The PDK used here is IHP SG13G2 with a modified .lib file: the timing, capacitance and power values were changed, while the .lef, .gds and wire RC files are unchanged. All results below are for the modified .lib, and differ from what the original PDK gives.

## src/rtl/conv_pkg.sv

```systemverilog
// Shared types and sizing helpers for the CONV input-stream feeder.
// The localparams P and KK describe the default layer geometry.
package conv_pkg;

    typedef enum logic [2:0] {
        IDLE,
        START,
        WGT,
        IFM,
        DONE
    } feed_state_e;

    localparam int DEF_IFM_SIZE    = 27;
    localparam int DEF_KERNEL_SIZE = 5;
    localparam int DEF_PAD         = 2;
    localparam int P               = DEF_IFM_SIZE + 2 * DEF_PAD;
    localparam int KK              = DEF_KERNEL_SIZE * DEF_KERNEL_SIZE;

    function automatic int padded_side(input int size, input int pad);
        return size + 2 * pad;
    endfunction

    function automatic int kernel_area(input int k);
        return k * k;
    endfunction

    // Never returns zero, so a count of one still gets a 1-bit register.
    function automatic int safe_clog2(input int n);
        return (n <= 2) ? 1 : $clog2(n);
    endfunction

    function automatic int ifm_aw(input int ci, input int size);
        return safe_clog2(ci * size * size);
    endfunction

    function automatic int wgt_aw(input int co, input int ci, input int k);
        return safe_clog2(co * ci * k * k);
    endfunction

endpackage

```

## src/rtl/pad_scan_counter.sv

```systemverilog
// Raster row/col scan over the padded map, with pad-region decode and a
// running interior address that advances only on interior cells.
module pad_scan_counter
    import conv_pkg::*;
#(
    parameter int IFM_SIZE = 27,
    parameter int PAD      = 2,
    parameter int AW       = 12
) (
    input  logic          clk,
    input  logic          rst_n,
    input  logic          clr,
    input  logic          adv,
    output logic          is_pad,
    output logic          last,
    output logic [AW-1:0] addr
);

    localparam int SIDE = padded_side(IFM_SIZE, PAD);
    localparam int CW   = safe_clog2(SIDE);

    localparam logic [CW-1:0] LAST_IDX = CW'(SIDE - 1);
    localparam logic [CW-1:0] LO       = CW'(PAD);
    localparam logic [CW-1:0] HI       = CW'(PAD + IFM_SIZE);

    logic [CW-1:0] row_q;
    logic [CW-1:0] col_q;
    logic [AW-1:0] addr_q;
    logic          row_pad;
    logic          col_pad;

    always_comb begin
        row_pad = (row_q < LO) || (row_q >= HI);
        col_pad = (col_q < LO) || (col_q >= HI);
        is_pad  = row_pad || col_pad;
        last    = (row_q == LAST_IDX) && (col_q == LAST_IDX);
        addr    = addr_q;
    end

    // Interior cells are contiguous in raster order, so the SRAM address is
    // a plain count of interior cells visited; channels follow back to back.
    always_ff @(posedge clk or negedge rst_n) begin
        if (!rst_n) begin
            row_q  <= '0;
            col_q  <= '0;
            addr_q <= '0;
        end else if (clr) begin
            row_q  <= '0;
            col_q  <= '0;
            addr_q <= '0;
        end else if (adv) begin
            if (!is_pad) begin
                addr_q <= addr_q + 1'b1;
            end
            if (col_q == LAST_IDX) begin
                col_q <= '0;
                row_q <= (row_q == LAST_IDX) ? '0 : row_q + 1'b1;
            end else begin
                col_q <= col_q + 1'b1;
            end
        end
    end

endmodule

```

## src/rtl/conv_stream_feeder.sv

```systemverilog
// Producer side of the CONV input interface: serves wgt_read/ifm_read pulses
// from two sync-read SRAMs and injects the zero pad border in-stream.
module conv_stream_feeder
    import conv_pkg::*;
#(
    parameter int IFM_WIDTH    = 16,
    parameter int WEIGHT_WIDTH = 16,
    parameter int IFM_SIZE     = 27,
    parameter int KERNEL_SIZE  = 5,
    parameter int PAD          = 2,
    parameter int CI           = 3,
    parameter int CO           = 8,
    parameter int IFM_AW       = ifm_aw(CI, IFM_SIZE),
    parameter int WGT_AW       = wgt_aw(CO, CI, KERNEL_SIZE)
) (
    input  logic                    clk,
    input  logic                    rst_n,
    input  logic                    go,
    input  logic                    ifm_read,
    input  logic                    wgt_read,
    input  logic                    end_conv,
    output logic                    ifm_ren,
    output logic [IFM_AW-1:0]       ifm_addr,
    input  logic [IFM_WIDTH-1:0]    ifm_rdata,
    output logic                    wgt_ren,
    output logic [WGT_AW-1:0]       wgt_addr,
    input  logic [WEIGHT_WIDTH-1:0] wgt_rdata,
    output logic                    start_conv,
    output logic                    in_valid,
    output logic [IFM_WIDTH-1:0]    ifm,
    output logic [WEIGHT_WIDTH-1:0] wgt,
    output logic                    busy,
    output logic                    feed_done,
    output logic                    proto_err
);

    localparam int KSQ = kernel_area(KERNEL_SIZE);
    localparam int KW  = safe_clog2(KSQ);
    localparam int CIW = safe_clog2(CI);
    localparam int COW = safe_clog2(CO);

    localparam logic [KW-1:0]  K_LAST  = KW'(KSQ - 1);
    localparam logic [CIW-1:0] CI_LAST = CIW'(CI - 1);
    localparam logic [COW-1:0] CO_LAST = COW'(CO - 1);

    feed_state_e state_q;
    feed_state_e state_d;

    logic [KW-1:0]     k_q;
    logic [CIW-1:0]    ci_q;
    logic [COW-1:0]    co_q;
    logic [WGT_AW-1:0] wgt_addr_q;

    logic              both_read;
    logic              wgt_fire;
    logic              ifm_fire;
    logic              violation;
    logic              chan_end;
    logic              layer_end;
    logic              scan_clr;
    logic              scan_is_pad;
    logic              scan_last;
    logic [IFM_AW-1:0] scan_addr;

    logic              in_valid_q;
    logic              pad_q;
    logic              wgt_vld_q;
    logic              proto_err_q;

    pad_scan_counter #(
        .IFM_SIZE (IFM_SIZE),
        .PAD      (PAD),
        .AW       (IFM_AW)
    ) u_scan (
        .clk    (clk),
        .rst_n  (rst_n),
        .clr    (scan_clr),
        .adv    (ifm_fire),
        .is_pad (scan_is_pad),
        .last   (scan_last),
        .addr   (scan_addr)
    );

    // A collision of both read pulses is served by neither side.
    always_comb begin
        both_read = ifm_read && wgt_read;
        wgt_fire  = wgt_read && !both_read && (state_q == WGT);
        ifm_fire  = ifm_read && !both_read && (state_q == IFM);
        violation = both_read
                  || (ifm_read && (state_q != IFM))
                  || (wgt_read && (state_q != WGT))
                  || (end_conv && (state_q != DONE));
        chan_end  = ifm_fire && scan_last;
        layer_end = chan_end && (ci_q == CI_LAST) && (co_q == CO_LAST);
        scan_clr  = (state_q == IDLE) || (chan_end && (ci_q == CI_LAST));
    end

    always_ff @(posedge clk or negedge rst_n) begin
        if (!rst_n) begin
            state_q <= IDLE;
        end else begin
            state_q <= state_d;
        end
    end

    // NOTE: every variable driven here gets a default first, so no path can
    // leave it unassigned and infer a latch.
    always_comb begin
        state_d = state_q;
        unique case (state_q)
            IDLE:    if (go) state_d = START;
            START:   state_d = WGT;
            WGT:     if (wgt_fire && (k_q == K_LAST)) state_d = IFM;
            IFM:     if (chan_end) state_d = layer_end ? DONE : WGT;
            DONE:    if (end_conv) state_d = IDLE;
            default: state_d = IDLE;
        endcase
    end

    // NOTE: registered state uses non-blocking assignments only, so every
    // flop samples the pre-edge value regardless of statement order.
    always_ff @(posedge clk or negedge rst_n) begin
        if (!rst_n) begin
            k_q        <= '0;
            ci_q       <= '0;
            co_q       <= '0;
            wgt_addr_q <= '0;
        end else if (state_q == IDLE) begin
            k_q        <= '0;
            ci_q       <= '0;
            co_q       <= '0;
            wgt_addr_q <= '0;
        end else begin
            // Weight blocks are stored in (co, ci) scan order, so the address
            // simply runs on across blocks.
            if (wgt_fire) begin
                wgt_addr_q <= wgt_addr_q + 1'b1;
                k_q        <= (k_q == K_LAST) ? '0 : k_q + 1'b1;
            end
            if (chan_end) begin
                if (ci_q == CI_LAST) begin
                    ci_q <= '0;
                    co_q <= (co_q == CO_LAST) ? '0 : co_q + 1'b1;
                end else begin
                    ci_q <= ci_q + 1'b1;
                end
            end
        end
    end

    always_ff @(posedge clk or negedge rst_n) begin
        if (!rst_n) begin
            in_valid_q  <= 1'b0;
            pad_q       <= 1'b0;
            wgt_vld_q   <= 1'b0;
            proto_err_q <= 1'b0;
        end else begin
            in_valid_q  <= ifm_fire;
            pad_q       <= ifm_fire && scan_is_pad;
            wgt_vld_q   <= wgt_fire;
            proto_err_q <= proto_err_q || violation;
        end
    end

    assign ifm_ren    = ifm_fire && !scan_is_pad;
    assign ifm_addr   = scan_addr;
    assign wgt_ren    = wgt_fire;
    assign wgt_addr   = wgt_addr_q;
    assign start_conv = (state_q == START);
    assign busy       = (state_q != IDLE);
    assign feed_done  = (state_q == DONE);
    assign in_valid   = in_valid_q;
    assign ifm        = (in_valid_q && !pad_q) ? ifm_rdata : '0;
    assign wgt        = wgt_vld_q ? wgt_rdata : '0;
    assign proto_err  = proto_err_q;

endmodule
```

## config.mk

```make
export PLATFORM = ihp-sg13g2
export DESIGN_NAME = conv_stream_feeder
export DESIGN_NICKNAME = d
export VERILOG_FILES = /design/src/rtl/conv_pkg.sv /design/src/rtl/pad_scan_counter.sv /design/src/rtl/conv_stream_feeder.sv
export SDC_FILE = /design/constraint.sdc
export NUM_CORES = 1
export LEC_CHECK = 0
export BUFFER_PORTS_ARGS = -buffer_cell sg13g2_buf_2
export CORE_MARGIN = 20
export CORE_UTILIZATION = 39
export CTS_CLUSTER_DIAMETER = 80
export DETAILED_ROUTE_END_ITERATION = 12
export LIB_FILES = /design/modified/sg13g2_stdcell_typ_1p20V_25C.lib
export PLACE_DENSITY = 0.75
export SYNTH_ARGS = -nofsm -noshare
export SYNTH_HDL_FRONTEND = slang
export SYNTH_SLANG_ARGS = --single-unit
```

## constraint.sdc

```tcl
create_clock -name clk -period 0.9 [get_ports clk]
set_input_delay 0.18 -clock clk [delete_from_list [all_inputs] [get_ports clk]]
set_output_delay 0.18 -clock clk [all_outputs]
set_load 0.05 [all_outputs]
```

## ihp-sg13g2_excerpts/config.mk

```make
# From ihp-sg13g2/config.mk (excerpt)
# The design's config.mk overrides what is set with ?=.
export DONT_USE_CELLS += \
sg13g2_lgcp_1 \
sg13g2_sighold \
sg13g2_slgcp_1 \
sg13g2_dfrbp_2
export IO_PLACER_V ?= Metal2
export IO_PLACER_H ?= Metal3
export CORE_MARGIN ?= 17.5
export PLACE_DENSITY ?= 0.65
export MIN_ROUTING_LAYER    ?= Metal2
export MAX_ROUTING_LAYER    ?= Metal5
```

## ihp-sg13g2_excerpts/tech.lef

```lef
# From ihp-sg13g2/lef/sg13g2_tech.lef (excerpt)
LAYER Metal1
  TYPE ROUTING ;
  DIRECTION HORIZONTAL ;
  PITCH 0.42 ;
  WIDTH 0.16 ;
END Metal1
LAYER Metal2
  TYPE ROUTING ;
  DIRECTION VERTICAL ;
  PITCH 0.48 ;
  WIDTH 0.20 ;
END Metal2
LAYER Metal3
  TYPE ROUTING ;
  DIRECTION HORIZONTAL ;
  PITCH 0.42 ;
  WIDTH 0.20 ;
END Metal3
LAYER Metal4
  TYPE ROUTING ;
  DIRECTION VERTICAL ;
  PITCH 0.48 ;
  WIDTH 0.20 ;
END Metal4
LAYER Metal5
  TYPE ROUTING ;
  DIRECTION HORIZONTAL ;
  PITCH 0.42 ;
  WIDTH 0.20 ;
END Metal5
# From ihp-sg13g2/lef/sg13g2_stdcell.lef (excerpt)
SITE CoreSite
  CLASS CORE ;
  SIZE 0.48 BY 3.78 ;
END CoreSite
```

## ihp-sg13g2_excerpts/setRC.tcl

```tcl
# From ihp-sg13g2/setRC.tcl (excerpt)
# Resistance in kohm and capacitance in pF, per um of wire. Final timing uses extracted values instead.
set_layer_rc -layer Metal2 -resistance 2.53519E-03 -capacitance 1.69121E-04
set_layer_rc -layer Metal3 -resistance 1.54329E-03 -capacitance 1.82832E-04
set_layer_rc -layer Metal4 -resistance 6.31424E-04 -capacitance 1.66454E-04
set_layer_rc -layer Metal5 -resistance 6.84051E-04 -capacitance 8.57431E-05
set_wire_rc -signal -resistance 2.07259E-03 -capacitance 1.73072E-04
set_wire_rc -clock -resistance 2.48603E-03 -capacitance 1.44812E-04
```

## ihp-sg13g2_excerpts/modified/cells.lib

```liberty
/* Modified .lib (not the original IHP SG13G2 values) */
/* An excerpt, not the whole library; the values are the modified ones that the flow read. Cells:
   for some kinds of gate, the type with the most total area after synthesis (run 1). It also covers
   part of the worst setup path after synthesis (run 1). Delay tables are given for some arcs of
   that path, cut to the rows and columns near its slews and loads. Where several tables fit an
   arc's edges, the slowest sets its delay; tables that set no delay on this path are left out. The
   other tables are samples, cut to their first index points. Everything else is left out. */
/* /design/modified/sg13g2_stdcell_typ_1p20V_25C.lib (modified) */
library (sg13g2_stdcell_typ_1p20V_25C) {
  delay_model : table_lookup;
  capacitive_load_unit (1,pf);
  leakage_power_unit : "1pW";
  time_unit : "1ns";
  voltage_unit : "1V";
  input_threshold_pct_fall : 50;
  input_threshold_pct_rise : 50;
  nom_voltage : 1.2;
  output_threshold_pct_fall : 50;
  output_threshold_pct_rise : 50;
  slew_lower_threshold_pct_fall : 20;
  slew_lower_threshold_pct_rise : 20;
  slew_upper_threshold_pct_fall : 80;
  slew_upper_threshold_pct_rise : 80;
  power_lut_template (POWER_7x7ds1) {
    variable_1 : input_transition_time;
    variable_2 : total_output_net_capacitance;
  }
  lu_table_template (TIMING_DELAY_7x7ds1) {
    variable_1 : input_net_transition;
    variable_2 : total_output_net_capacitance;
  }
  power_lut_template (passive_POWER_7x1ds1) {
    variable_1 : input_transition_time;
  }
  cell (sg13g2_a21oi_1) {
    area : 9.072;
    cell_leakage_power : 64.1071;
    pin (Y) {
      direction : "output";
      function : "!((A1*A2)+B1)";
      max_capacitance : 0.3;
    }
    pin (A1) {
      direction : "input";
      capacitance : 0.00229058;
    }
    pin (A2) {
      direction : "input";
      capacitance : 0.00231761;
    }
    pin (B1) {
      direction : "input";
      capacitance : 0.0021875;
    }
  }
  cell (sg13g2_a221oi_1) {
    area : 14.5152;
    pin (Y) {
      direction : "output";
      function : "!((A1*A2)+(B1*B2)+C1)";
      max_capacitance : 0.3;
      timing () {
        related_pin : "A2";
        timing_sense : negative_unate;
        timing_type : combinational;
        when : "(A1 * B1 * !B2 * !C1)";
        cell_rise (TIMING_DELAY_7x7ds1) {
          index_1 ("0.0186, 0.0966");
          index_2 ("0.001, 0.0234, 0.039");
          values ( \
            "0.126924, 0.340559, 0.487395", \
            "0.15931, 0.374289, 0.521347" \
          );
        }
      }
    }
    pin (A1) {
      direction : "input";
      capacitance : 0.00225458;
    }
    pin (A2) {
      direction : "input";
      capacitance : 0.00228188;
    }
    pin (B1) {
      direction : "input";
      capacitance : 0.00222264;
    }
    pin (B2) {
      direction : "input";
      capacitance : 0.00229565;
    }
    pin (C1) {
      direction : "input";
      capacitance : 0.00217048;
    }
  }
  cell (sg13g2_and2_1) {
    area : 9.072;
    cell_leakage_power : 88.0704;
    pin (X) {
      direction : "output";
      function : "(A*B)";
      max_capacitance : 0.3;
      timing () {
        related_pin : "A";
        timing_sense : positive_unate;
        timing_type : combinational;
        cell_rise (TIMING_DELAY_7x7ds1) {
          index_1 ("0.0186, 0.0966");
          index_2 ("0.001, 0.0234");
          values ( \
            "0.0411044, 0.0837508", \
            "0.0610621, 0.104312" \
          );
        }
      }
      internal_power () {
        related_pin : "B";
        rise_power (POWER_7x7ds1) {
          index_1 ("0.0186, 0.0966, 0.174");
          index_2 ("0.001, 0.0234, 0.039");
          values ( \
            "0.00532401, 0.00559822, 0.00559982", \
            "0.00515604, 0.00540151, 0.00546714", \
            "0.00512544, 0.00533006, 0.00535374" \
          );
        }
      }
    }
    pin (A) {
      direction : "input";
      capacitance : 0.00177979;
    }
    pin (B) {
      direction : "input";
      capacitance : 0.00177528;
    }
  }
  cell (sg13g2_buf_2) {
    area : 9.072;
    cell_leakage_power : 116.189;
    pin (X) {
      direction : "output";
      function : "A";
      max_capacitance : 0.6;
    }
    pin (A) {
      direction : "input";
      capacitance : 0.00243591;
    }
  }
  cell (sg13g2_buf_4) {
    area : 14.5152;
    pin (X) {
      direction : "output";
      function : "A";
      max_capacitance : 1.2;
      timing () {
        related_pin : "A";
        timing_sense : positive_unate;
        timing_type : combinational;
        cell_fall (TIMING_DELAY_7x7ds1) {
          index_1 ("0.0186, 0.0966");
          index_2 ("0.001, 0.0936");
          values ( \
            "0.0474579, 0.096251", \
            "0.0758823, 0.125442" \
          );
        }
      }
    }
    pin (A) {
      direction : "input";
      capacitance : 0.003443;
    }
  }
  cell (sg13g2_dfrbpq_1) {
    area : 48.9888;
    cell_leakage_power : 326.73;
    pin (Q) {
      direction : "output";
      function : "IQ";
      max_capacitance : 0.3;
      timing () {
        related_pin : "CLK";
        timing_sense : non_unate;
        timing_type : rising_edge;
        cell_fall (TIMING_DELAY_7x7ds1) {
          index_1 ("0.0186, 0.0966");
          index_2 ("0.001, 0.0234, 0.039");
          values ( \
            "0.115714, 0.156838, 0.182798", \
            "0.143921, 0.18514, 0.211202" \
          );
        }
      }
    }
    pin (CLK) {
      direction : "input";
      capacitance : 0.00240962;
      internal_power () {
        rise_power (passive_POWER_7x1ds1) {
          index_1 ("0.0186, 0.0966, 0.174");
          values ( \
            "0.00817463, 0.00788877, 0.00790831" \
          );
        }
      }
    }
    pin (D) {
      direction : "input";
      capacitance : 0.00123507;
    }
    pin (RESET_B) {
      direction : "input";
      capacitance : 0.00442539;
    }
    ff (IQ,IQN) {
      clear : "RESET_B'";
      clocked_on : "CLK";
      next_state : "D";
    }
  }
  cell (sg13g2_inv_1) {
    area : 5.4432;
    cell_leakage_power : 37.1719;
    pin (Y) {
      direction : "output";
      function : "!(A)";
      max_capacitance : 0.3;
      timing () {
        related_pin : "A";
        timing_sense : negative_unate;
        timing_type : combinational;
        cell_rise (TIMING_DELAY_7x7ds1) {
          index_1 ("0.0186, 0.0966");
          index_2 ("0.001, 0.0234");
          values ( \
            "0.0201534, 0.083199", \
            "0.0390367, 0.124831" \
          );
        }
      }
    }
    pin (A) {
      direction : "input";
      capacitance : 0.00286745;
    }
  }
  cell (sg13g2_mux2_1) {
    area : 18.144;
    cell_leakage_power : 142.877;
    pin (X) {
      direction : "output";
      function : "(!S*A0)+(S*A1)";
      max_capacitance : 0.3;
      timing () {
        related_pin : "S";
        timing_sense : negative_unate;
        timing_type : combinational;
        when : "(A0 * !A1)";
        cell_fall (TIMING_DELAY_7x7ds1) {
          index_1 ("0.0186, 0.0966");
          index_2 ("0.001, 0.0234");
          values ( \
            "0.0873224, 0.128951", \
            "0.108355, 0.149938" \
          );
        }
      }
    }
    pin (A0) {
      direction : "input";
      capacitance : 0.00197419;
    }
    pin (A1) {
      direction : "input";
      capacitance : 0.00204807;
    }
    pin (S) {
      direction : "input";
      capacitance : 0.00358572;
    }
  }
  cell (sg13g2_nand3_1) {
    area : 9.072;
    pin (Y) {
      direction : "output";
      function : "!(A*B*C)";
      max_capacitance : 0.3;
      timing () {
        related_pin : "C";
        timing_sense : negative_unate;
        timing_type : combinational;
        cell_fall (TIMING_DELAY_7x7ds1) {
          index_1 ("0.0186, 0.0966");
          index_2 ("0.001, 0.0234, 0.039");
          values ( \
            "0.0554366, 0.186738, 0.27688", \
            "0.0804061, 0.21705, 0.307675" \
          );
        }
      }
    }
    pin (A) {
      direction : "input";
      capacitance : 0.00201584;
    }
    pin (B) {
      direction : "input";
      capacitance : 0.00210664;
    }
    pin (C) {
      direction : "input";
      capacitance : 0.00208542;
    }
  }
  cell (sg13g2_nand4_1) {
    area : 10.8864;
    cell_leakage_power : 41.2073;
    pin (Y) {
      direction : "output";
      function : "!(A*B*C*D)";
      max_capacitance : 0.3;
    }
    pin (A) {
      direction : "input";
      capacitance : 0.00200972;
    }
    pin (B) {
      direction : "input";
      capacitance : 0.00210724;
    }
    pin (C) {
      direction : "input";
      capacitance : 0.00212035;
    }
    pin (D) {
      direction : "input";
      capacitance : 0.00209954;
    }
  }
  cell (sg13g2_nor2_1) {
    area : 7.2576;
    cell_leakage_power : 66.3388;
    pin (Y) {
      direction : "output";
      function : "!(A+B)";
      max_capacitance : 0.3;
      internal_power () {
        related_pin : "B";
        rise_power (POWER_7x7ds1) {
          index_1 ("0.0186, 0.0966, 0.174");
          index_2 ("0.001, 0.0234, 0.039");
          values ( \
            "0.00124528, 0.00147819, 0.00147959", \
            "0.00119877, 0.00133699, 0.00135679", \
            "0.00128468, 0.00132466, 0.00133527" \
          );
        }
      }
    }
    pin (A) {
      direction : "input";
      capacitance : 0.00258458;
    }
    pin (B) {
      direction : "input";
      capacitance : 0.0024812;
    }
  }
  cell (sg13g2_nor4_1) {
    area : 10.8864;
    pin (Y) {
      direction : "output";
      function : "!(A+B+C+D)";
      max_capacitance : 0.3;
      timing () {
        related_pin : "B";
        timing_sense : negative_unate;
        timing_type : combinational;
        cell_rise (TIMING_DELAY_7x7ds1) {
          index_1 ("0.0186, 0.0966, 0.174");
          index_2 ("0.001, 0.0234");
          values ( \
            "0.0665838, 0.22669", \
            "0.081621, 0.242464", \
            "0.091677, 0.255067" \
          );
        }
      }
    }
    pin (A) {
      direction : "input";
      capacitance : 0.00253874;
    }
    pin (B) {
      direction : "input";
      capacitance : 0.00255255;
    }
    pin (C) {
      direction : "input";
      capacitance : 0.00252648;
    }
    pin (D) {
      direction : "input";
      capacitance : 0.0024077;
    }
  }
  cell (sg13g2_o21ai_1) {
    area : 9.072;
    cell_leakage_power : 60.7872;
    pin (Y) {
      direction : "output";
      function : "!((A1+A2)*B1)";
      max_capacitance : 0.3;
      timing () {
        related_pin : "A1";
        timing_sense : negative_unate;
        timing_type : combinational;
        cell_rise (TIMING_DELAY_7x7ds1) {
          index_1 ("0.0186, 0.0966");
          index_2 ("0.001, 0.0234");
          values ( \
            "0.0401049, 0.134176", \
            "0.057209, 0.153619" \
          );
        }
      }
    }
    pin (A1) {
      direction : "input";
      capacitance : 0.00246123;
    }
    pin (A2) {
      direction : "input";
      capacitance : 0.00243864;
    }
    pin (B1) {
      direction : "input";
      capacitance : 0.00234303;
    }
  }
  cell (sg13g2_or2_1) {
    area : 9.072;
    pin (X) {
      direction : "output";
      function : "(A+B)";
      max_capacitance : 0.3;
      timing () {
        related_pin : "A";
        timing_sense : positive_unate;
        timing_type : combinational;
        cell_fall (TIMING_DELAY_7x7ds1) {
          index_1 ("0.0186, 0.0966");
          index_2 ("0.001, 0.0234");
          values ( \
            "0.0741826, 0.125901", \
            "0.0976704, 0.150046" \
          );
        }
      }
    }
    pin (A) {
      direction : "input";
      capacitance : 0.00234531;
    }
    pin (B) {
      direction : "input";
      capacitance : 0.00218226;
    }
  }
  cell (sg13g2_or3_1) {
    area : 12.7008;
    cell_leakage_power : 98.7576;
    pin (X) {
      direction : "output";
      function : "(A+B+C)";
      max_capacitance : 0.3;
    }
    pin (A) {
      direction : "input";
      capacitance : 0.00246452;
    }
    pin (B) {
      direction : "input";
      capacitance : 0.00240125;
    }
    pin (C) {
      direction : "input";
      capacitance : 0.00228293;
    }
  }
  cell (sg13g2_xor2_1) {
    area : 14.5152;
    cell_leakage_power : 110.89;
    pin (X) {
      direction : "output";
      function : "(A^B)";
      max_capacitance : 0.3;
      timing () {
        related_pin : "A";
        timing_sense : non_unate;
        timing_type : combinational;
        cell_rise (TIMING_DELAY_7x7ds1) {
          index_1 ("0.0186, 0.0966, 0.174");
          index_2 ("0.001, 0.0234");
          values ( \
            "0.0375848, 0.122027", \
            "0.0558973, 0.143211", \
            "0.067104, 0.161043" \
          );
        }
      }
    }
    pin (A) {
      direction : "input";
      capacitance : 0.00436641;
    }
    pin (B) {
      direction : "input";
      capacitance : 0.00390306;
    }
  }
}
```

# results with the modified .lib
After elaboration in Yosys (flattened, before gate mapping)
Cells that the tools add are included.
{"block": "op_classes", "n_addsub": 7, "order_cmp": 4, "n_eq_ne": 17, "mux": 30, "reduce_logical": 38}
{"op": "$mux W5", "n": 10}
{"op": "$mux W12", "n": 3}
{"op": "$mux W16", "n": 2}
{"op": "$mux W3", "n": 9}
{"op": "$mux W10", "n": 2}
{"op": "$logic_and A1 B1 Y1", "n": 16}
{"op": "$add A5 B1 Y5 const B", "n": 3}
{"op": "$eq A5 B5 Y1 const B", "n": 3}
{"op": "$pmux W3 S5", "n": 1}
{"op": "$add A12 B1 Y12 const B", "n": 1}
{"op": "$add A10 B1 Y10 const B", "n": 1}
{"op": "$ge A5 B5 Y1 const B", "n": 2}
{"op": "$lt A5 B2 Y1 const B", "n": 2}
{"op": "$reduce_bool A2 Y1", "n": 5}
{"op": "$logic_or A1 B1 Y1", "n": 8}
{"op": "$ne A2 B2 Y1 const B", "n": 4}
{"op": "$eq A3 B2 Y1 const B", "n": 2}
{"op": "$eq A3 B3 Y1 const B", "n": 2}
{"op": "$mux W2", "n": 3}
{"op": "$ne A3 B2 Y1 const B", "n": 2}
{"op": "$reduce_and A2 Y1", "n": 3}
{"op": "$reduce_and A4 Y1", "n": 1}
{"op": "$add A3 B1 Y3 const B", "n": 1}
{"op": "$eq A3 B1 Y1 const B", "n": 1}
{"op": "7 further kinds", "n": 9}
{"block": "totals", "regBits": 49, "input_bits": 38, "output_inout_bits": 61, "wordCells": 108}

Logic depth before layout (Yosys ltp)
Gate-level depths: netlist (run 1).
{"block": "logic_depth", "word_depth": 10, "ltp_mapped": 8, "mapped_depth_nobuf": 6}

Cells and area by module
Synthesis (run 1) repeated with hierarchy kept, for this count alone.
{"block": "unflattened", "cells_unflattened": 344, "hier_area_um2": 5363.3}
{"module": "conv_stream_feeder", "n_inst": 1, "cells_per_inst": 194, "area_each_um2": 2964.7, "seq_area_each_um2": 1322.7}
{"module": "pad_scan_counter", "n_inst": 1, "cells_per_inst": 150, "area_each_um2": 2398.6, "seq_area_each_um2": 1077.8}

Least setup slack after synthesis (run 1)
No wires, ideal clock.
{"block": "synth_path", "path_type": "flip-flop to flip-flop", "start": "register u_scan.col_q[0]", "end": "register u_scan.addr_q[11], in the netlist u_scan.addr[11]", "setup_ns": 0.088, "t_arrival_ns": 0.830, "t_required_ns": 0.812, "slack_ns": -0.018, "stages_incl_launch_ff": 9, "n_path_buf": 3, "synth_period_minus_slack_ns": 0.918, "cell_sequence": "dfrbpq_1 buf_8 or2_1 a221oi_1 buf_2 nand3_1 buf_4 nor4_1 mux2_1"}
{"block": "synth_via", "elab_chain_len": 7, "word_cells_on_any_way": 13, "cone_classes": "order compare: 2; eq/ne: 2; mux: 1; reduce/logical: 8"}
{"item": "from (decl)", "line": "pad_scan_counter.sv:27", "text": "logic [CW-1:0] col_q;"}
{"item": "from (signal assigned)", "line": "pad_scan_counter.sv:59", "text": "col_q <= col_q + 1'b1;"}
{"item": "parallel branches: the longest is 7 deep, another holds $lt A5 B2 Y1"}
{"item": "to (signal assigned)", "line": "pad_scan_counter.sv:53", "text": "addr_q <= addr_q + 1'b1;"}
{"item": "to (decl)", "line": "pad_scan_counter.sv:28", "text": "logic [AW-1:0] addr_q;"}
Parallel ways; which one is timed is not known.
A chain may end at the register's enable or synchronous reset.

Final worst setup path (run 1)
{"block": "layout_path", "start": "register state_q[2]", "end": "register u_scan.row_q[3]"}
{"block": "layout_via", "elab_chain_len": 7, "word_cells_on_any_way": 10, "cone_classes": "eq/ne: 1; mux: 1; reduce/logical: 8"}
{"item": "from (decl)", "line": "conv_stream_feeder.sv:46", "text": "feed_state_e state_q;"}
{"item": "from (signal assigned)", "line": "conv_stream_feeder.sv:102", "text": "state_q <= state_d;"}
{"item": "$eq A3 B2 Y1", "line": "conv_stream_feeder.sv:88", "text": "ifm_fire = ifm_read && !both_read && (state_q == IFM);"}
{"item": "$logic_and A1 B1 Y1", "line": "conv_stream_feeder.sv:88"}
{"item": "$logic_and A1 B1 Y1", "line": "conv_stream_feeder.sv:93", "text": "chan_end = ifm_fire && scan_last;"}
{"item": "$logic_and A1 B1 Y1", "line": "conv_stream_feeder.sv:95", "text": "scan_clr = (state_q == IDLE) || (chan_end && (ci_q == CI_LAST));"}
{"item": "$logic_or A1 B1 Y1", "line": "conv_stream_feeder.sv:95"}
{"item": "$reduce_bool A2 Y1 (no source line)"}
{"item": "$reduce_and A2 Y1 (no source line)"}
{"item": "to (signal assigned)", "line": "pad_scan_counter.sv:57", "text": "row_q <= (row_q == LAST_IDX) ? '0 : row_q + 1'b1;"}
{"item": "to (decl)", "line": "pad_scan_counter.sv:26", "text": "logic [CW-1:0] row_q;"}
Several ways; a longest one is shown, not always the timed one.

The excerpt's cells in the synthesized netlist (run 1)
{"lib_cell": "dfrbpq_1", "n": 49, "area_um2": 2400.5}
{"lib_cell": "and2_1", "n": 40, "area_um2": 362.9}
{"lib_cell": "nor2_1", "n": 36, "area_um2": 261.3}
{"lib_cell": "nand4_1", "n": 19, "area_um2": 206.8}
{"lib_cell": "xor2_1", "n": 14, "area_um2": 203.2}
{"lib_cell": "o21ai_1", "n": 20, "area_um2": 181.4}
{"lib_cell": "a21oi_1", "n": 18, "area_um2": 163.3}
{"lib_cell": "nand3_1", "n": 13, "area_um2": 117.9}
{"lib_cell": "or3_1", "n": 7, "area_um2": 88.9}
{"lib_cell": "inv_1", "n": 15, "area_um2": 81.6}
{"lib_cell": "buf_2", "n": 5, "area_um2": 45.4}
{"lib_cell": "nor4_1", "n": 4, "area_um2": 43.5}
{"lib_cell": "mux2_1", "n": 2, "area_um2": 36.3}
{"lib_cell": "a221oi_1", "n": 2, "area_um2": 29.0}
{"lib_cell": "or2_1", "n": 3, "area_um2": 27.2}
{"lib_cell": "buf_4", "n": 1, "area_um2": 14.5}
{"lib_cell": "other types (19)", "n": 69, "area_um2": 731.1}
{"lib_cell": "all cells", "n": 317, "area_um2": 4994.9}

Cell delays on the worst setup path before layout (run 1)
No wires, ideal clock.
{"block": "synth_launch", "path_type": "flip-flop to flip-flop", "launch_clock_arrival_ns": 0.0000}
{"lib_cell": "dfrbpq_1", "arc": "CLK->Q", "edge_in_out": "rise->fall", "input_transition_ns": 0.0000, "output_load_pF": 0.0078, "cell_delay_ns": 0.1215}
{"lib_cell": "buf_8", "arc": "A->X", "edge_in_out": "fall->fall", "input_transition_ns": 0.0256, "output_load_pF": 0.0239, "cell_delay_ns": 0.0566}
{"lib_cell": "or2_1", "arc": "A->X", "edge_in_out": "fall->fall", "input_transition_ns": 0.0188, "output_load_pF": 0.0042, "cell_delay_ns": 0.0818}
{"lib_cell": "a221oi_1", "arc": "A2->Y", "edge_in_out": "fall->rise", "input_transition_ns": 0.0255, "output_load_pF": 0.0025, "cell_delay_ns": 0.1439}
{"lib_cell": "buf_2", "arc": "A->X", "edge_in_out": "rise->rise", "input_transition_ns": 0.1079, "output_load_pF": 0.0153, "cell_delay_ns": 0.0908}
{"lib_cell": "nand3_1", "arc": "C->Y", "edge_in_out": "rise->fall", "input_transition_ns": 0.0349, "output_load_pF": 0.0033, "cell_delay_ns": 0.0742}
{"lib_cell": "buf_4", "arc": "A->X", "edge_in_out": "fall->fall", "input_transition_ns": 0.0611, "output_load_pF": 0.0159, "cell_delay_ns": 0.0709}
{"lib_cell": "nor4_1", "arc": "B->Y", "edge_in_out": "fall->rise", "input_transition_ns": 0.0218, "output_load_pF": 0.0036, "cell_delay_ns": 0.0859}
{"lib_cell": "mux2_1", "arc": "S->X", "edge_in_out": "rise->fall", "input_transition_ns": 0.0816, "output_load_pF": 0.0012, "cell_delay_ns": 0.1048}
{"block": "synth_capture", "t_arrival_ns": 0.8302, "t_required_ns": 0.8118, "slack_ns": -0.0184}

# results with the modified .lib
==> metrics.yaml, run 1 <==
areaGrowthSynthToFinish_pct: 38.8
startpoint_type: "register"
crit_chain: "nand2b_2 -> buf_1 -> buf_8 -> nor4_2 -> buf_2 -> and2_2 -> nand4_1 -> a21oi_1"
dpl.hpwl_mm: 9.13
reg2regPathDepth: 8
p_seq_share_pct: 55.3
worstPathRequired_ns: 0.97
power_leakage_nw: 256
end_kind: "register"
top_usage_layer: "Metal2"
wl_per_cell_um: 23.9
io_pins: 99
synth-seq-cells: 49
core_sq_mm: 0.0124
fillers: 689
whs_path_depth: 3
timing.fmax_ghz: 1.06
first_pass_iters: 4
yosysUniqueCellTypes: 35
dieHeight_um: 153
p_sw_share_pct: 30.3
drt_iter0_drc: 178
synth_top_area_share_pct: 48.1
cts_tree: "done"
timing_worst_setup_path_type: "register to register"
cpLargestDelayFamily: "simple AND/OR/NAND/NOR gates"
grt_util_metal2_pct: 14.5
syn-num-nets: 355
insertion_delay_ns: 0.17
design_area_sq_mm: 0.00693
worst_pin_slew_ns: 0.232
yosys-top-cells-area: "dfrbpq_1, and2_1, nor2_1"
max-slew-margin-rel_pct: 90.8
cts_made_buffers: 9
regArea_sq_mm: 0.00241
routed_wl_mm: 11.9
vias_per_cell: 5.66
ys_warn_count: 1
grt_max_degree: 9
max-cap-violations: 0
synth-seq-area-share_pct: 48.1
cpPeakStageDelay_ns: 0.15
critPathArrivalTime_ns: 1.02
synth_top_area_cell: "dfrbpq_1"
worst_slack_ns: -0.0451
finalSetupTns_ns: -0.164
die_x_um: 153
core.rowCount: 29
status: "complete, but fails checks"
antenna_cells: 0
drc: 0
path_max_fanout: 6
grt_pass1_vias: 2807
cts-hold-fix-buffers: 0
rsz0062_at_grt: "true"
numClockSinks: 49
power_switching_mw: 1.45
place.port_buffers: 98
initial_core_util_pct: 40.4
antenna_found_initial: 0
syn-cell-area_sq_mm: 0.00500
antenna_left: 0
place_area_sq_mm: 0.00620
violations: "negative setup slack"
htree_levels: 3
finClkSkew_ns: 0.00454
postSynthCellCount: 317
final_util_pct: 56.1
comb_power_share_pct: 26.7
pwr-share-clk_pct: 18.0
design.die.area_sq_mm: 0.0235
grt_util_metal4_pct: 0
peakVddDrop_uv: 5790
nWellTaps: 0
dp_slack_ns: -0.0500
min_path_type: "input pin to register"
period_needed_ns: 0.945
cts.clk_slew.worst_paths_ns: 0.04
p_per_area_mw_per_mm2: 690
setup_viol: 13
cp.depth: 8
place.gp.congestion: 0.622
vias: 2824
hold_viol: 0
fin_crit_sh_pct: 105
gr-total-overflow: 0
multi_input_comb_area_sq_mm: 0.00247
syn_avg_cell_area_sq_um: 15.8
use_metal3_pct: 11.9
cp_slowest_cell: "dfrbpq_2"
p_int_mw: 3.33
maxSlewViolCount: 0
grt_pass1_wl_mm: 17.7
final_nets: 532
drive_gt1_share_pct: 34.7
cts-root-buf: "buf_4"
path_buf_inv: 3
gr-usage-all-layers_pct: 6.55
clk_path_buf_depth: 2
drv_fanout: 0
-- per-stage QoR --
stage | power [mW] | std cells | hold WS [ns]
after global placement | 3.73 | 459 | 0.205
final | 4.78 | 499 | 0.149
after floorplan | 3.39 | 317 | 0.186
after global routing | 5.03 | 499 | 0.133
after CTS | 4.74 | 491 | 0.134
after detailed placement | 3.77 | 459 | 0.208
-- final timing paths --
path / start / endpoint / slack, ns
worst max-delay path: state_q[2] / u_scan.row_q[3] / -0.05
worst min-delay path: ifm_read / proto_err / 0.15
worst max register to register: state_q[2] / u_scan.row_q[3] / -0.05
worst min register to register: proto_err / proto_err / 0.22
max in group asynchronous: rst_n / wgt_addr[8] / 0.47
min in group asynchronous: rst_n / u_scan.addr[0] / 0.18
-- sequential cells by signal, summed over array words and instances, names as in the netlist --
| name | count |
|---|---|
| k_q | 5 |
| proto_err | 1 |
| u_scan.addr | 12 |
| state_q | 3 |
| wgt_addr | 10 |
| co_q | 3 |
| wgt_vld_q | 1 |
| in_valid | 1 |
| u_scan.col_q | 5 |
| pad_q | 1 |
| u_scan.row_q | 5 |
| ci_q | 2 |
-- final cells by class --
| type | instances | area share (%) |
|---|---|---|
| repair buffers | 178 | 25.3 |
| clock buffers | 16 | 2.80 |
| inverters | 16 | 1.39 |
| multi-input cells | 240 | 35.7 |
| flip-flops and latches | 49 | 34.8 |
-- cells in the mapped netlist, drive strengths merged --
cell type,number
xor2,14
or4,1
or2,3
or3,7
a221oi,2
xnor2,5
a21oi,20
nand3,13
and2,40
nand2,18
mux2,2
nor3,9
and4,4
and3,3
nand2b,5
nand4,19
o21ai,20
dfrbpq,49
inv,16
nor2b,6
a22oi,3
nor4,6
buf,12
a21o,2
nand3b,2
nor2,36
-- worst reg2reg max path, stage by stage (launching register included) --
cell and delay, ns:
dfrbpq_2 0.15, nand2b_2 0.11, buf_1 0.07, buf_8 0.06
nor4_2 0.09, buf_2 0.09, and2_2 0.09, nand4_1 0.12
a21oi_1 0.09
-- timing repair --
| item | in CTS | in global routing |
|---|---|---|
| cloned | 0 | 0 |
| resized for setup | 27 | 38 |
| setup endpoints to repair | 13 | 41 |
| pin swaps | 5 | 27 |
| setup buffers | 16 | 10 |
-- placed cells by master (no fill, tap or decap), types with 4 or more instances in the layout --
cell type / count
buf_2: 111
buf_1: 54
dfrbpq_1: 42
and2_1: 39
nor2_1: 35
o21ai_1: 20
nand4_1: 19
buf_4: 17
a21oi_1: 14
xor2_1: 14
nand3_1: 13
inv_1: 13
nand2_1: 12
buf_8: 11
or3_1: 7
nor3_1: 7
dfrbpq_2: 7
nand2_2: 6
nor2b_1: 6
a21oi_2: 6
nor4_2: 5
xnor2_1: 5
nand2b_1: 4
and4_1: 4
-- layer usage --
metal | wire length, um | vias up
Metal5 | 0 | -
Metal3 | 6020 | 78
Metal2 | 5380 | 1259
Metal4 | 508 | 0
Metal1 | - | 1487
-- power groups by stage --
stage	Sequential, mW	Combinational [mW]	Clock, mW
4_1_cts	2.64	1.20	0.891
3_3_place_gp	2.65	1.08	0
2_1_floorplan	2.83	0.554	0
5_1_grt	2.68	1.38	0.974
6_report	2.65	1.28	0.860
3_5_place_dp	2.66	1.11	0
-- kinds of logic after synthesis --
| family | after synthesis | synth area share, % |
|---|---|---|
| XOR/XNOR | 19 | 5.52 |
| buffers and inverters | 28 | 4.25 |
| flip-flops | 49 | 48.1 |
| multiplexers | 2 | 0.726 |
| AND/OR/NAND/NOR | 172 | 32.2 |
| AO/OA/AOI/OAI | 47 | 9.22 |
(Power assumes the default switching activity.)
==> run 2: changes to the inputs <==
--- a/config.mk
+++ b/config.mk
@@ -12,6 +12,7 @@
 export DETAILED_ROUTE_END_ITERATION = 12
 export LIB_FILES = /design/modified/sg13g2_stdcell_typ_1p20V_25C.lib
 export PLACE_DENSITY = 0.75
+export SKIP_CTS_REPAIR_TIMING = 1
 export SYNTH_ARGS = -nofsm -noshare
 export SYNTH_HDL_FRONTEND = slang
 export SYNTH_SLANG_ARGS = --single-unit
# results with the modified .lib
==> metrics.yaml, run 2 (synthesized netlist as in run 1, its figures left out) <==
status: "complete, but fails checks"
violations: "negative setup slack"
cts_made_buffers: 9  # unchanged
critPathArrivalTime_ns: 0.81  # -0.21 ns
max-slew-margin-rel_pct: 90.9  # +0.16 points
final_nets: 525  # -1.3%
reg2regPathDepth: 8  # unchanged
startpoint_type: "register"
areaGrowthSynthToFinish_pct: 35.1
max-cap-violations: 0  # unchanged
vias_per_cell: 5.67  # +0.20%
timing.fmax_ghz: 1.01  # -4.6%
finalSetupTns_ns: -0.0905  # +0.0733 ns
place.port_buffers: 98  # unchanged
grt_pass1_vias: 2741  # -2.4%
fin_crit_sh_pct: 110  # +5.0 points
min_to: "proto_err"
numClockSinks: 49  # unchanged
htree_levels: 3  # unchanged
regToRegSetupSlack_ns: 0.01  # +0.06 ns
hold_viol: 0  # unchanged
drc: 0  # unchanged
end_kind: "output pin"
routed_wl_mm: 11.6  # -2.3%
power_leakage_nw: 259  # +1.0%
die_x_um: 153  # unchanged
wl_per_cell_um: 23.6  # -0.95%
drv_fanout: 0  # unchanged
cts_tree: "done"
antenna_found_initial: 0  # unchanged
maxSlewViolCount: 0  # unchanged
first_pass_iters: 4  # unchanged
design.die.area_sq_mm: 0.0235  # unchanged
final_cell_mix: "buf_2, buf_1, dfrbpq_1, and2_1, nor2_1"
regToRegEndpoint: "u_scan.addr[6]"
core.rowCount: 29  # unchanged
path_max_fanout: 6  # unchanged
core_sq_mm: 0.0124  # unchanged
gr-total-overflow: 0  # unchanged
min_path_type: "input pin to register"
worstPathRequired_ns: 0.72  # -0.25 ns
grt_max_degree: 9  # unchanged
drt_iter0_drc: 147  # -17%
largest_reg_flops: 12  # unchanged
cts.clk_slew.worst_paths_ns: 0.04  # about the same
cts-root-buf: "buf_4"
worst_pin_slew_ns: 0.228  # -0.00395 ns
setup_viol: 1  # -12
hold_start: "ifm_read"
initial_core_util_pct: 40.4  # unchanged
dieHeight_um: 153  # unchanged
drive_gt1_share_pct: 32.1  # -2.6 points
clk_path_buf_depth: 2  # unchanged
grt_pass1_wl_mm: 17.1  # -2.9%
final_util_pct: 54.6  # -1.5 points
vias: 2790  # -1.2%
antenna_left: 0  # unchanged
period_needed_ns: 0.990  # +0.0454 ns
insertion_delay_ns: 0.17  # about the same
r2r-start: "state_q[2]"
rsz0062_at_grt: "true"
dpl.hpwl_mm: 9.13  # unchanged
whs_path_depth: 3  # unchanged
p_per_area_mw_per_mm2: 699  # +1.3%
gr-usage-all-layers_pct: 6.37  # -0.18 points
final_common_cell: "buf_2"
nWellTaps: 0  # unchanged
worst_slack_ns: -0.0905  # -0.0454 ns
place.gp.congestion: 0.622  # unchanged
peakVddDrop_uv: 6080  # +5.0%
finClkSkew_ns: 0.00393  # -0.000609 ns
antenna_cells: 0  # unchanged
timing_worst_setup_path_type: "register to output pin"
io_pins: 99  # unchanged
run 2: cell types whose count changed in the layout (fill, tap and decap cells not counted), moves of 2 or more:
| cell | change |
|---|---|
| nand2_1 | +5 |
| buf_4 | +2 |
| a21oi_1 | +2 |
| nand2_2 | -5 |
| dfrbpq_1 | +3 |
| buf_8 | -7 |
| buf_1 | -3 |
| a21oi_2 | -2 |
| dfrbpq_2 | -3 |
run 2: metal layers:
metal	track usage [%]	vias up	wire length (um)
Metal4	0	2	203
Metal5	0	-	3
Metal1	-	1472	-
Metal3	11.9	46	6020
Metal2	13.8	1270	5400
run 2: worst max-delay path, stage by stage, from the launching register on:
cell	delay, ns
dfrbpq_2	0.15
nand2b_2	0.13
nor3_2	0.08
nand4_1	0.10
buf_2	0.08
inv_2	0.03
buf_8	0.06
run 2: worst max-delay path by stage:
stage	slack [ns]	startpoint	depth (start not counted)	endpoint
after CTS	-0.18	state_q[2]	6	ifm_ren
after detailed placement	-0.05	ifm_read	8	u_scan.row_q[3]
after floorplan	-0.006	u_scan.col_q[0]	8	u_scan.addr[11]
after global routing	-0.15	state_q[2]	6	ifm_ren
final	-0.09	state_q[2]	6	ifm_ren
after global placement	-0.008	ifm_read	8	u_scan.row_q[3]
run 2: cell type report:
class                           instances  area (sq um)
Clock buffer                           16           194
Fill cell                             717          5620
Inverter                               16          96.2
Multi-Input combinational cell        240          2440
Sequential cell                        49          2410
Timing Repair Buffer                  171          1610
run 2: power breakdown:
group,switching (mW),internal (mW)
Clock,0.466,0.398
Combinational,0.808,0.401
Sequential,0.161,2.48
run 2: through the flow:
step | worst slack (ns) | power [mW] | hold slack [ns] | area [sq um] | cells
2_1_floorplan | -0.00573 | 3.39 | 0.186 | 5000 | 317
3_3_place_gp | -0.00773 | 3.73 | 0.205 | 6200 | 459
3_5_place_dp | -0.0500 | 3.77 | 0.208 | 6200 | 459
4_1_cts | -0.179 | 4.64 | 0.132 | 6390 | 475
5_1_grt | -0.149 | 4.95 | 0.131 | 6750 | 492
6_report | -0.0905 | 4.71 | 0.142 | 6750 | 492
==> run 3: changes to the inputs <==
--- a/config.mk
+++ b/config.mk
@@ -11,8 +11,9 @@
 export CTS_CLUSTER_DIAMETER = 80
 export DETAILED_ROUTE_END_ITERATION = 12
 export LIB_FILES = /design/modified/sg13g2_stdcell_typ_1p20V_25C.lib
-export PLACE_DENSITY = 0.75
+export PLACE_DENSITY = 0.66
 export SKIP_CTS_REPAIR_TIMING = 1
+export SLEW_MARGIN = 30
 export SYNTH_ARGS = -nofsm -noshare
 export SYNTH_HDL_FRONTEND = slang
 export SYNTH_SLANG_ARGS = --single-unit
# results with the modified .lib
==> metrics.yaml, run 3 (synthesized netlist as in run 1, its figures left out) <==
insertion_delay_ns: 0.17  # about the same
fin_crit_sh_pct: 111  # +0.83 points
wl_metal4_um: 307  # +51%
fillers: 702  # -2.1%
r2r-start: "u_scan.row_q[1]"
grt_pass1_vias: 2821  # +2.9%
clk_path_buf_depth: 2  # unchanged
core.rowCount: 29  # unchanged
cpLargestDelayFamily: "buffers and inverters"
reg2regPathDepth: 9  # +1
cpPeakStageDelay_ns: 0.14  # about the same
dpl.hpwl_mm: 9.41  # +3.0%
power_leakage_nw: 259  # about the same
setup_viol: 7  # +6
peakVddDrop_uv: 6450  # +6.1%
drive_gt1_share_pct: 32.0  # -0.11 points
grt_max_degree: 9  # unchanged
rsz0062_at_grt: "true"
cp.depth: 7  # +1
final_cell_mix: "buf_2, buf_1, dfrbpq_1, and2_1, nor2_1"
maxSlewViolCount: 0  # unchanged
status: "complete, but fails checks"
startpoint_type: "register"
final_common_cell: "buf_2"
min_path_type: "input pin to register"
worst_pin_slew_ns: 0.218  # -0.00949 ns
wl_per_cell_um: 23.8  # +0.75%
cts.clk_slew.worst_paths_ns: 0.04  # about the same
initial_core_util_pct: 40.4  # unchanged
regToRegEndpoint: "u_scan.row_q[4]"
cts_tree: "done"
timing.fmax_ghz: 1.00  # -0.75%
violations: "negative setup slack"
drv_fanout: 0  # unchanged
max-cap-violations: 0  # unchanged
p_per_area_mw_per_mm2: 689  # -1.4%
wl_metal2_mm: 5.52  # +2.2%
cts-root-buf: "buf_4"
antenna_found_initial: 0  # unchanged
design_area_sq_mm: 0.00684  # +1.3%
areaGrowthSynthToFinish_pct: 36.9
drc: 0  # unchanged
dp_slack_ns: -0.0432  # +0.00674 ns
final_cell_count_no_fill: 500  # +1.6%
numClockSinks: 49  # unchanged
drt_iter0_drc: 122  # -17%
dp.cells: 468  # +2.0%
crit_path_end: "ifm_ren"
antenna_cells: 0  # unchanged
nWellTaps: 0  # unchanged
place_area_sq_mm: 0.00629  # +1.6%
place.gp.congestion: 0.617  # -0.69%
antenna_left: 0  # unchanged
hold_viol: 0  # unchanged
final_nets: 533  # +1.5%
design.die.area_sq_mm: 0.0235  # unchanged
critPathLaunch: "u_scan.col_q[1]"
vias: 2756  # -1.2%
path_max_fanout: 4  # -2
critPathArrivalTime_ns: 0.82  # about the same
worst_slack_ns: -0.0980  # -0.00747 ns
vias_per_cell: 5.51  # -2.8%
die_x_um: 153  # unchanged
finClkSkew_ns: 0.00462  # +0.000688 ns
route.metal3.wl_mm: 6.08  # +1.0%
timing_worst_setup_path_type: "register to output pin"
max-slew-margin-rel_pct: 91.3  # +0.38 points
cts_made_buffers: 9  # unchanged
crit_chain: "buf_1 -> nor4_1 -> a21oi_1 -> nand4_1 -> buf_2 -> inv_4 -> buf_8"
io_pins: 99  # unchanged
cp_slowest_cell: "dfrbpq_1"
dieHeight_um: 153  # unchanged
core_sq_mm: 0.0124  # unchanged
first_pass_iters: 4  # unchanged
largest_reg_flops: 12  # unchanged
path_buf_inv: 4  # +1
gr-total-overflow: 0  # unchanged
period_needed_ns: 0.998  # +0.00747 ns
grt_pass1_wl_mm: 18.0  # +4.9%
place.port_buffers: 98  # unchanged
routed_wl_mm: 11.9  # +2.4%
gr-usage-all-layers_pct: 6.67  # +0.30 points
htree_levels: 3  # unchanged
regToRegSetupSlack_ns: -0.02  # -0.03 ns
end_kind: "output pin"
worstPathRequired_ns: 0.72  # about the same
==> run 3: worst min path at each step <==
stage / cells after the start / slack, ns / to / from
2_1_floorplan: 1 / 0.19 / state_q[1] / state_q[2]
3_3_place_gp: 2 / 0.21 / wgt_addr[9] / wgt_addr[9]
3_5_place_dp: 2 / 0.22 / co_q[0] / co_q[0]
4_1_cts: 3 / 0.16 / state_q[2] / end_conv
5_1_grt: 3 / 0.17 / proto_err / end_conv
6_report: 3 / 0.17 / state_q[2] / end_conv
==> run 3: worst min-delay path, cell delays in order <==
cell	delay, ns
buf_2	0.05
nor2_1	0.02
or2_1	0.07
==> run 3: through the flow <==
step / utilization [%] / total power, mW / hold WS, ns / setup TNS (ns)
after detailed placement: 50.9 / 3.79 / 0.222 / -0.269
after CTS: 52.5 / 4.68 / 0.163 / -0.586
after floorplan: - / 3.39 / 0.186 / -0.00573
final: 55.3 / 4.71 / 0.169 / -0.157
after global routing: 55.3 / 4.94 / 0.168 / -0.970
after global placement: 50.9 / 3.76 / 0.213 / -0.0626
==> run 3: area by class of cell <==
| cell class | count | area (sq um) | share of cell area, % |
|---|---|---|---|
| Clock buffer | 16 | 194 | 2.84 |
| Inverter | 16 | 99.8 | 1.46 |
| Multi-Input combinational cell | 240 | 2430 | 35.5 |
| Sequential cell | 49 | 2410 | 35.2 |
| Timing Repair Buffer | 179 | 1710 | 24.9 |
==> run 3: power breakdown <==
part | switching, mW | internal, mW
Combinational | 0.802 | 0.397
Clock | 0.475 | 0.398
Sequential | 0.158 | 2.48
Total | 1.44 | 3.27
==> run 3: routing by layer <==
metal | vias to the layer above | share of wire (%) | GRT usage [%]
Metal3 | 59 | 51 | 12.0
Metal5 | - | 0 | 0
Metal2 | 1200 | 46 | 14.8
Metal1 | 1497 | - | -
Metal4 | 0 | 2.6 | 0.136
